--- src/rtl/ex_alu_unit.sv ---
// ex_alu_unit: execute-stage ALU of the pipelined RISC-V core.
// AND/OR/ADD/SUB are combinational. MUL uses an iterative shift-add
// multiplier that stalls the pipeline for WIDTH+1 cycles. The product is then
// presented for one cycle with a mul_done_o pulse.
//
// Ports:
//   clk_i       clock, rising edge
//   rst_i       asynchronous active-low reset
//   valid_i     EX stage holds a valid instruction
//   ALUCtrl_i   operation code (AND 0000, OR 0001, ADD 0010, SUB 0110, MUL 1000)
//   data1_i     operand A
//   data2_i     operand B
//   data_o      EX result
//   zero_o      data_o == 0
//   stall_o     hold IF/ID/EX while a multiply is pending
//   mul_done_o  one-cycle pulse when the MUL result is presented
module ex_alu_unit #(
    parameter int unsigned WIDTH = 32
) (
    input  logic             clk_i,
    input  logic             rst_i,
    input  logic             valid_i,
    input  logic [3:0]       ALUCtrl_i,
    input  logic [WIDTH-1:0] data1_i,
    input  logic [WIDTH-1:0] data2_i,
    output logic [WIDTH-1:0] data_o,
    output logic             zero_o,
    output logic             stall_o,
    output logic             mul_done_o
);

    localparam int unsigned CntW = (WIDTH > 1) ? $clog2(WIDTH) : 1;

    localparam logic [3:0] OpAnd = 4'b0000;
    localparam logic [3:0] OpOr  = 4'b0001;
    localparam logic [3:0] OpAdd = 4'b0010;
    localparam logic [3:0] OpSub = 4'b0110;
    localparam logic [3:0] OpMul = 4'b1000;

    typedef enum logic [1:0] {
        StIdle = 2'b00,
        StBusy = 2'b01,
        StDone = 2'b10
    } state_e;

    state_e            state_q, state_d;
    logic [WIDTH-1:0]  acc_q, acc_d;
    logic [WIDTH-1:0]  mcand_q, mcand_d;
    logic [WIDTH-1:0]  mplier_q, mplier_d;
    logic [CntW-1:0]   count_q, count_d;

    logic              mul_start;
    logic              last_step;
    logic [WIDTH-1:0]  alu_res;

    assign mul_start = (state_q == StIdle) && valid_i && (ALUCtrl_i == OpMul);
    assign last_step = (count_q == CntW'(WIDTH - 1));

    // Combinational result path used while idle. MUL and unknown codes give 0.
    always_comb begin
        alu_res = '0;
        unique case (ALUCtrl_i)
            OpAnd:   alu_res = data1_i & data2_i;
            OpOr:    alu_res = data1_i | data2_i;
            OpAdd:   alu_res = data1_i + data2_i;
            OpSub:   alu_res = data1_i - data2_i;
            default: alu_res = '0;
        endcase
    end

    always_comb begin
        state_d  = state_q;
        acc_d    = acc_q;
        mcand_d  = mcand_q;
        mplier_d = mplier_q;
        count_d  = count_q;
        unique case (state_q)
            StIdle: begin
                if (mul_start) begin
                    mcand_d  = data1_i;
                    mplier_d = data2_i;
                    acc_d    = '0;
                    count_d  = '0;
                    state_d  = StBusy;
                end
            end
            StBusy: begin
                if (mplier_q[0]) begin
                    acc_d = acc_q + mcand_q;
                end
                mcand_d  = mcand_q << 1;
                mplier_d = mplier_q >> 1;
                count_d  = count_q + CntW'(1);
                if (last_step) begin
                    state_d = StDone;
                end
            end
            // Inputs are ignored here so a MUL still held upstream is not restarted.
            StDone: state_d = StIdle;
            default: state_d = StIdle;
        endcase
    end

    always_ff @(posedge clk_i or negedge rst_i) begin
        if (!rst_i) begin
            state_q  <= StIdle;
            acc_q    <= '0;
            mcand_q  <= '0;
            mplier_q <= '0;
            count_q  <= '0;
        end else begin
            state_q  <= state_d;
            acc_q    <= acc_d;
            mcand_q  <= mcand_d;
            mplier_q <= mplier_d;
            count_q  <= count_d;
        end
    end

    assign data_o     = (state_q == StIdle) ? alu_res : acc_q;
    assign zero_o     = (data_o == '0);
    // Gated by reset so a MUL held on the inputs cannot raise stall while reset is asserted.
    assign stall_o    = rst_i && (mul_start || (state_q == StBusy));
    assign mul_done_o = (state_q == StDone);

endmodule

--- config.mk ---
export PLATFORM = ihp-sg13g2
export DESIGN_NAME = ex_alu_unit
export DESIGN_NICKNAME = d
export VERILOG_FILES = /design/src/rtl/ex_alu_unit.sv
export SDC_FILE = /design/constraint.sdc
export NUM_CORES = 1
export LEC_CHECK = 0
export ABC_AREA = 1
export CAP_MARGIN = 40
export CORE_ASPECT_RATIO = 1.2
export CORE_MARGIN = 22
export CORE_UTILIZATION = 65
export CTS_BUF_LIST = sg13g2_buf_8
export DETAILED_ROUTE_END_ITERATION = 12
export DONT_BUFFER_PORTS = 1
export GPL_TIMING_DRIVEN = 0
export PLACE_DENSITY = 0.83
export SYNTH_ARGS = -nofsm -noshare
export SYNTH_HDL_FRONTEND = slang
export SYNTH_SLANG_ARGS = --single-unit
--- constraint.sdc ---
create_clock -name clk_i -period 6.1 [get_ports clk_i]
set_clock_uncertainty 0.2 [all_clocks]
set_input_delay 1.22 -clock clk_i [delete_from_list [all_inputs] [get_ports clk_i]]
set_output_delay 1.22 -clock clk_i [all_outputs]
set_load 0.02 [all_outputs]
==> impl_metrics.csv, run 1 <==
group,metric,value,unit
setup_path,path_buf_inv,12,
global_routing,grt_overflow_total,0,
synth,synth-simple-area-share,34.2,%
global_routing,grt_start_max_net_pins,105,
place,hpwl,30.7,mm
timing,fmaxAchievable,156,MHz
global_routing,grt_antenna_before_repair,0,
finish,fin_nets,1640,
finish,final_core_util,73.2,%
detailed_routing,drc,0,
setup_path,cp_max_fo,7,
pwr,pwr-share-comb,49.4,%
synth,synth_most_common_cell,"nand2_1",
floorplan,tap_cells,0,
detailed_routing,viasPerCell,6.35,
timing,setup_tns,-382,ps
detailed_routing,wl_metal3,16.4,mm
timing,tightestPinTransition,357,ps
setup_path,critical_path_class,"input pin to output pin",
clock_network,htreeDepth,4,
setup_path,critical-path-max-stage-delay,230,ps
timing,slew_violations,0,
timing,setup_slack,-292,ps
clock_network,cts_root_buffer,"buf_8",
setup_path,critPathArrivalTime,4970,ps
global_routing,grt_pass1_vias,9265,
detailed_routing,wl_metal2,20.0,mm
pwr,pwr-share-seq,40.2,%
clock_network,cts_tree,"done",
setup_path,start_kind,"input pin",
synth,yosysSeqAreaShare,31.6,%
setup_path,crit_path_end_kind,"output pin",
synth,avgSynthCellArea,11.5,sq um
timing,drv_fanout,1,
pwr,p_total,0.00369,W
pwr,ir_worst_vdd,5.27,mV
clock_network,clk_pin_slew_worst_paths,40,ps
timing,slew_headroom,85.8,%
floorplan,placementRows,45,
setup_path,critPathTopFamily,"simple AND/OR/NAND/NOR gates",
clock_network,hold_buffers,0,
clock_network,cts_inserted_buffers,17,
synth,synth_top_area_cell,"dfrbpq_1",
detailed_routing,dr.pass1.iters,5,
pwr,pwr-share-clk,10.4,%
floorplan,initial_core_util,65.7,%
worst_hold_path,hp-class,"flop to flop",
detailed_routing,postRouteAntennaNets,0,
pwr,power.density,207,nW/um^2
synth,synthXorXnorAreaFrac,3.36,%
detailed_routing,metal4_length,3.39,mm
timing,period_needed,6390,ps
floorplan,die_width,187,um
timing,whs,103,ps
global_routing,grtUsageTotal,13.1,%
setup_path,required,4680,ps
timing,hold_viol,0,
synth,ys.flop_type,"dfrbpq_1",
synth,yosys-mux-area-fraction,0,%
pwr,leakagePower,486,nW
timing,rsz0062_at_grt,"yes",
synth,synth_area,16000,sq um
synth,synth_common_cells,"nand2_1 (257), inv_1 (209), o21ai_1 (142)",
detailed_routing,vias,10000,
place,place_congestion,0.535,
clock_network,clock_latency,230,ps
floorplan,die_area,40400,sq um
place,place_area,16400,sq um
clock_network,clock_sinks,103,
run,cap_violations,0,
synth,ys_ff_latch,103,
finish,design_area,17800,sq um
floorplan,die_h,216,um
place,port_buffers,0,
pwr,swShare,40.7,%
global_routing,grt_pass1_wl,60.2,mm
synth,synth_comb_area_leader,"simple AND/OR/NAND/NOR gates",
synth,yosys.area.top_type_share,31.6,%
synth,synth_nets,1462,
pwr,switching_power,0.00150,W
clock_network,cts_buffer_depth,2,
finish,synthToLayoutAreaGrowth,11.5,%
status,status,"finished with violations",
timing,finalSetupViolCount,3,
floorplan,core-area,24300,sq um
detailed_routing,routed_wirelength,39.9,mm
finish,drive_gt1_share,8.06,%
synth,yosysUniqueCellTypes,37,
synth,synth_compound_area_share,20.1,%
synth,synth.area.top_cells,"dfrbpq_1 (32%), nand2_1 (12%), o21ai_1 (8.1%), inv_1 (7.1%), a21oi_1 (6.6%)",
detailed_routing,drt_iter0_drc,729,
setup_path,cpMostUsedCell,"buf_1",
detailed_routing,wl_per_cell,25.3,um
status,failed_checks,"max-fanout violations, negative setup slack",
synth,syn_inst,1391,
synth,synth_warnings,1,
finish,num_antenna_cells,0,
timing,period_share,105,%
floorplan,pin_count,106,
setup_path,slowest_stage,"nor4_2",
pwr,p_int,0.00219,W
detailed_routing,highest_layer,"Metal5",
through the flow:
stage,worst slack [ps],cells
floorplan,446,1391
CTS,-73.5,1536
global placement,-241,1391
detailed placement,-467,1446
finish,-292,1576
global route,-475,1576
placed cells by master (no fill, tap or decap), types with 2 or more instances in the layout:
master / n
nand2_1: 247
buf_8: 18
nand2b_2: 3
o21ai_1: 142
nor3_2: 2
a21o_1: 8
buf_4: 7
xor2_1: 6
nand2b_1: 43
buf_1: 199
dfrbpq_1: 103
inv_1: 215
inv_4: 2
buf_16: 3
a22oi_1: 28
nor3_1: 8
nand3b_1: 40
nor2_2: 10
inv_2: 9
a21oi_1: 113
buf_2: 6
a21oi_2: 9
a221oi_1: 26
nand3_1: 79
nand4_1: 4
nor2b_1: 15
nand2_2: 51
nor2_1: 137
xnor2_1: 31
nor4_2: 5
worst reg2reg max path: cells and delay by family, from the launching register on:
kind / cells / stage delay, ps
simple gates: 36 / 2880
buf+inv: 1 / 50
flops: 1 / 220
compound gates: 4 / 390
power by group through the flow:
stage               clock (W)  sequential [W]  combinational, W
floorplan                   0         0.00145           0.00129
global placement            0         0.00148           0.00160
detailed placement          0         0.00149           0.00172
CTS                  0.000384         0.00148           0.00177
global route         0.000404         0.00150           0.00203
finish               0.000383         0.00148           0.00182
sequential cells by signal, summed over array words and instances, names as in the netlist:
name / flops
acc_q: 32
mplier_q: 32
count_q: 5
state_q: 2
mcand_q: 32
final timing paths:
kind / from / endpoint / slack [ps] / depth (start not counted)
max in group asynchronous: rst_i / mplier_q[18] / 4710 / 0
setup / recovery: data2_i[0] / zero_o / -290 / 39
min in group asynchronous: rst_i / state_q[0] / 900 / 0
hold / removal: count_q[4] / count_q[4] / 100 / 2
hold reg to reg: count_q[4] / count_q[4] / 100 / 2
setup reg to reg: mcand_q[0] / acc_q[31] / 2270 / 41
kinds of logic (layout without fill, tap and decap cells):
kind of cell	after synthesis	after routing
compound gates	326	326
xor+xnor	37	37
buf+inv	276	461
flops	103	103
simple gates	649	649
metal layers:
metal   vias up  global-route usage, %
Metal2     4505                   34.3
Metal4        9                  0.192
Metal3      525                   19.5
Metal5        -                      0
Metal1     4961                      -
timing repair:
item,CTS,global route
setup endpoints to repair,5,7
gates resized for setup,18,17
pin swaps,26,16
setup buffers,64,41
cell type report:
type                            count  area (sq um)
Buffer                             58           537
Multi-Input combinational cell   1012          9320
Sequential cell                   103          5050
Timing Repair Buffer              159          1240
Fill cell                        1264          6510
Clock inverter                      9          49.0
Clock buffer                       17           401
Inverter                          218          1230
(Power assumes the default switching activity.)
==> inputs of run 2 (changes only) <==
--- a/config.mk
+++ b/config.mk
@@ -7,14 +7,16 @@
 export LEC_CHECK = 0
 export ABC_AREA = 1
 export CAP_MARGIN = 40
+export CELL_PAD_IN_SITES_DETAIL_PLACEMENT = 1
+export CELL_PAD_IN_SITES_GLOBAL_PLACEMENT = 1
 export CORE_ASPECT_RATIO = 1.2
 export CORE_MARGIN = 22
-export CORE_UTILIZATION = 65
+export CORE_UTILIZATION = 49
 export CTS_BUF_LIST = sg13g2_buf_8
 export DETAILED_ROUTE_END_ITERATION = 12
 export DONT_BUFFER_PORTS = 1
 export GPL_TIMING_DRIVEN = 0
-export PLACE_DENSITY = 0.83
+export PLACE_DENSITY_LB_ADDON = 0.1
 export SYNTH_ARGS = -nofsm -noshare
 export SYNTH_HDL_FRONTEND = slang
 export SYNTH_SLANG_ARGS = --single-unit
==> constraint.sdc (replaced) <==
create_clock -name clk_i -period 7.21 [get_ports clk_i]
set_clock_uncertainty 0.2 [all_clocks]
set_input_delay 1.442 -clock clk_i [delete_from_list [all_inputs] [get_ports clk_i]]
set_output_delay 1.442 -clock clk_i [all_outputs]
set_load 0.02 [all_outputs]
==> run 2 against run 1 <==
Effect of this change: the flow finishes with violations (max-fanout violations); flip-flop and latch count stayed put; first-iteration DRC count is 38% lower; sequential share of layout area is 1.4 points higher; design area is 4.6% lower; critical path type unchanged; power is 16% lower; via count is 6.2% lower; register-to-register slack better by 1000 ps; critical path depth is 3 higher; final cell count is 5.3% lower; wire length is 9.4% higher.
==> impl_metrics.csv, run 2 (synthesis gave the netlist of run 1 again) <==
group,metric,value,unit
status,status,"finished with violations",
status,failed_checks,"max-fanout violations",
detailed_routing,dr.pass1.iters,4,
clock_network,cts_buffer_depth,2,
finish,final_common_cell,"nand2_1",
pwr,pwr-share-comb,49.1,%
floorplan,die_area,50500,sq um
global_routing,grt_pass1_vias,9530,
clock_network,clock_latency,230,ps
timing,fmaxAchievable,145,MHz
pwr,swShare,41.3,%
floorplan,die_h,242,um
finish,fin_cells,1492,
setup_path,cp_max_fo,8,
clock_network,hold_buffers,0,
clock_network,cts_root_buffer,"buf_8",
pwr,ir_worst_vdd,2.89,mV
global_routing,grt_overflow_total,0,
timing,slew_violations,0,
setup_path,crit_path_end_kind,"output pin",
setup_path,cp-startpoint,"ALUCtrl_i[3]",
pwr,p_int,0.00182,W
finish,synthToLayoutAreaGrowth,6.38,%
place,dp.cells,1446,
place,hpwl,36.1,mm
finish,fin_nets,1556,
floorplan,pin_count,106,
pwr,leakagePower,859,nW
pwr,switching_power,0.00128,W
global_routing,grt_pass1_wl,66.8,mm
setup_path,r2r-end,"acc_q[31]",
place,place_ws,147,ps
timing,hold_viol,0,
detailed_routing,postRouteAntennaNets,0,
timing,finalSetupViolCount,0,
global_routing,grtUsageTotal,11.4,%
worst_hold_path,min_to,"count_q[4]",
setup_path,reg2reg_depth,41,
floorplan,placementRows,52,
clock_network,clock_sinks,103,
finish,largest_registers,"acc_q (32), mcand_q (32), mplier_q (32)",
timing,slew_headroom,84.3,%
clock_network,cts_tree,"done",
detailed_routing,drc,0,
clock_network,cts_inserted_buffers,17,
clock_network,htreeDepth,4,
detailed_routing,routed_wirelength,43.7,mm
detailed_routing,viasPerCell,6.29,
floorplan,die_width,209,um
setup_path,critical_path_class,"input pin to output pin",
worst_hold_path,hp-class,"flop to flop",
setup_path,start_kind,"input pin",
setup_path,critPathTopFamily,"simple AND/OR/NAND/NOR gates",
global_routing,grt_antenna_before_repair,0,
worst_hold_path,min_from,"count_q[4]",
timing,drv_fanout,1,
global_routing,grt_start_max_net_pins,105,
pwr,pwr-share-clk,10.6,%
pwr,pwr-share-seq,40.3,%
floorplan,core-area,32400,sq um
place,port_buffers,0,
pwr,power.density,183,nW/um^2
detailed_routing,wl_per_cell,29.3,um
setup_path,slowest_stage,"nand3_1",
clock_network,clk_pin_slew_worst_paths,30,ps
timing,setup_slack,322,ps
detailed_routing,drt_iter0_drc,455,
worst_hold_path,holdPathStages,2,
pwr,p_total,0.00311,W
floorplan,tap_cells,0,
finish,drive_gt1_share,6.77,%
setup_path,reg2reg_from,"mcand_q[0]",
finish,final_cell_mix,"nand2_1 (256), inv_1 (218), o21ai_1 (142)",
timing,period_needed,6890,ps
setup_path,critPathArrivalTime,5250,ps
detailed_routing,vias,9382,
place,place_congestion,0.540,
floorplan,initial_core_util,49.4,%
timing,whs,91.9,ps
run,cap_violations,0,
setup_path,required,5570,ps
timing,tightestPinTransition,394,ps
timing,period_share,95.5,%
setup_path,critical-path-max-stage-delay,150,ps
setup_path,path_buf_inv,5,
setup_path,cpMostUsedCell,"nand3_1",
finish,num_antenna_cells,0,
setup_path,ff2ff_setup_slack,3310,ps
-- run 2: layout make-up --
| type | count | area, sq um |
|---|---|---|
| clock buffers | 17 | 401 |
| flip-flops and latches | 103 | 5050 |
| multi-input cells | 1012 | 9230 |
| plain buffers | 58 | 515 |
| fillers | 2547 | 15400 |
| inverters | 218 | 1210 |
| repair buffers | 75 | 555 |
| clock inverters | 9 | 49.0 |
-- run 2: how the worst max path moves through the flow --
stage | slack (ps) | endpoint | depth (start not counted)
global route | -30 | zero_o | 44
detailed placement | 150 | zero_o | 38
floorplan | 1110 | zero_o | 41
finish | 320 | zero_o | 42
global placement | 370 | zero_o | 31
CTS | 130 | zero_o | 38
-- run 2: repair_timing --
item | CTS | global route
setup buffers | 0 | 20
gates resized for setup | 0 | 6
endpoints found under the setup margin | 0 | 4
-- run 2: metal layers --
metal	GRT usage [%]	part of all wire, %	wire [um]
Metal2	29.3	54	23600
Metal3	17.6	44	19000
Metal4	0	2.4	1050
Metal5	0	0	0
-- run 2: worst register-to-register path, delay by kind of cell (launching register included) --
kind                   cells  stage delay, ps
flip-flops                 1             220
buffers and inverters      1              50
AND/OR/NAND/NOR           36            2940
AO/OA/AOI/OAI              4             380
-- run 2: through the flow --
step	area (sq um)	TNS, ps	util, %
2_1_floorplan	16000	0	-
4_1_cts	16800	0	52.0
3_3_place_gp	16000	0	49.4
5_1_grt	17000	-32.1	52.6
6_report	17000	0	52.6
3_5_place_dp	16400	0	50.6
-- run 2: power groups by stage --
stage	Clock [W]	Combinational (W)	Sequential, W
2_1_floorplan	0	0.00109	0.00123
3_3_place_gp	0	0.00140	0.00126
3_5_place_dp	0	0.00151	0.00126
4_1_cts	0.000332	0.00152	0.00125
5_1_grt	0.000353	0.00171	0.00127
6_report	0.000330	0.00153	0.00125
==> inputs of run 3 (changes only) <==
==> constraint.sdc (replaced) <==
create_clock -name clk_i -period 7.21 [get_ports clk_i]
set_clock_uncertainty 0.2 [all_clocks]
set_input_delay 0.3605 -clock clk_i [delete_from_list [all_inputs] [get_ports clk_i]]
set_output_delay 0.3605 -clock clk_i [all_outputs]
set_load 0.02 [all_outputs]
==> run 3 against run 2 <==
Effect of this change: critical endpoint unchanged; count of clock-buffer cells in the layout stayed put; design area is 1.0% lower; worst setup slack better by 2000 ps; the run still ends with max-fanout violations unresolved; clock power hardly changed; fmax is 41% higher; flip-flop and latch count stayed put; register-to-register slack hardly changed; die area stayed put; via count is 0.97% lower.
==> impl_metrics.csv, run 3 (synthesis gave the netlist of run 1 again) <==
group,metric,value,unit
worst_hold_path,hp-class,"input pin to async pin",
pwr,leakagePower,871,nW
timing,period_share,67.8,%
clock_network,cts_inserted_buffers,17,
clock_network,clk_pin_slew_worst_paths,40,ps
timing,hold_viol,0,
finish,final_common_cell,"nand2_1",
finish,fin_nets,1536,
global_routing,grt_busiest_layer,"Metal2",
finish,num_antenna_cells,0,
global_routing,grt_overflow_total,0,
floorplan,die_area,50500,sq um
detailed_routing,dr.pass1.iters,4,
setup_path,cp_max_fo,8,
timing,tightestPinTransition,391,ps
floorplan,pin_count,106,
timing,slew_headroom,84.4,%
setup_path,crit_path_end_kind,"output pin",
clock_network,htreeDepth,4,
finish,synthToLayoutAreaGrowth,5.31,%
clock_network,clock_latency,230,ps
detailed_routing,postRouteAntennaNets,0,
detailed_routing,drc,0,
timing,fmaxAchievable,205,MHz
global_routing,grt_pass1_wl,66.8,mm
pwr,power.density,184,nW/um^2
setup_path,critical-path-max-stage-delay,320,ps
detailed_routing,wl_per_cell,29.4,um
global_routing,use_metal3,17.6,%
finish,largest_registers,"acc_q (32), mcand_q (32), mplier_q (32)",
clock_network,cts_root_buffer,"buf_8",
pwr,p_total,0.00310,W
floorplan,die_h,242,um
detailed_routing,viasPerCell,6.31,
run,cap_violations,0,
global_routing,grtUsagemetal4,0,%
setup_path,start_kind,"input pin",
floorplan,die_width,209,um
clock_network,clock_sinks,103,
setup_path,cpMostUsedCell,"nand3_1",
timing,slew_violations,0,
clock_network,cts_resized,0,
setup_path,reg2reg_from,"mcand_q[0]",
place,place_congestion,0.540,
clock_network,cts_tree,"done",
place,dp.cells,1446,
detailed_routing,drt_iter0_drc,450,
status,failed_checks,"max-fanout violations",
global_routing,grt_start_max_net_pins,105,
global_routing,grtUsageTotal,11.4,%
setup_path,r2r-end,"acc_q[31]",
floorplan,core-area,32400,sq um
pwr,ir_worst_vdd,2.90,mV
status,status,"finished with violations",
floorplan,initial_core_util,49.4,%
detailed_routing,routed_wirelength,43.3,mm
setup_path,required,6650,ps
detailed_routing,vias,9291,
finish,final_cell_mix,"nand2_1 (257), inv_1 (218), o21ai_1 (142)",
setup_path,slowest_stage,"buf_1",
setup_path,critPathArrivalTime,4330,ps
floorplan,tap_cells,0,
finish,fin_cells,1472,
timing,rsz0062_at_grt,"no",
timing,drv_fanout,1,
global_routing,grt_antenna_before_repair,0,
place,port_buffers,0,
global_routing,grt_util_metal2,29.3,%
setup_path,reg2reg_depth,41,
finish,drive_gt1_share,6.45,%
clock_network,hold_buffers,0,
clock_network,cts_setup_buffers,0,
timing,setup_tns,0,ps
floorplan,placementRows,52,
place,hpwl,36.1,mm
setup_path,ff2ff_setup_slack,3310,ps
global_routing,grt_pass1_vias,9530,
timing,period_needed,4890,ps
finish,fillers,2549,
timing,finalSetupViolCount,0,
timing,whs,30.7,ps
clock_network,cts_buffer_depth,2,
setup_path,critical_path_class,"input pin to output pin",
-- run 3: cell count changes in the layout (fill, tap and decap cells not counted), sizes merged --
cell  previous run  this run
buf            149       129
-- run 3: worst max-delay path by stage --
stage	from	to
final	ALUCtrl_i[3]	zero_o
after global routing	ALUCtrl_i[3]	zero_o
after CTS	ALUCtrl_i[3]	zero_o
after detailed placement	ALUCtrl_i[3]	zero_o
after global placement	data2_i[0]	zero_o
after floorplan	data2_i[0]	zero_o
-- run 3: final cells by class --
cell class	instances	area, sq um	area share (%)
multi-input combinational	1012	9210	54.7
buffer	58	515	3.06
timing repair buffer	55	399	2.37
clock inverter	9	49.0	0.291
inverter	218	1210	7.21
sequential	103	5050	30.0
clock buffer	17	401	2.38
-- run 3: per-stage QoR --
step / cell area, sq um / worst slack, ps / util, %
after global placement: 16000 / 2530 / 49.4
after detailed placement: 16400 / 2310 / 50.6
final: 16800 / 2320 / 52.0
after CTS: 16800 / 2290 / 52.0
after global routing: 16800 / 1820 / 52.0
after floorplan: 16000 / 3280 / -
-- run 3: report_power, final --
| group | switching [W] | internal [W] | total [W] |
|---|---|---|---|
| combinational | 0.00102 | 0.000492 | 0.00152 |
| clock | 0.000153 | 0.000176 | 0.000329 |
| sequential | 0.000103 | 0.00115 | 0.00125 |
-- run 3: layer usage --
layer   vias up  wire length (um)
Metal3      159             18900
Metal5        -                 0
Metal4        0              1120
Metal2     4374             23200
Metal1     4758                 -
-- run 3: critical path, delay by kind of cell --
family                 cells  cell delay (ps)
AND/OR/NAND/NOR           31             2640
buffers and inverters      8             1080
XOR/XNOR                   2              220
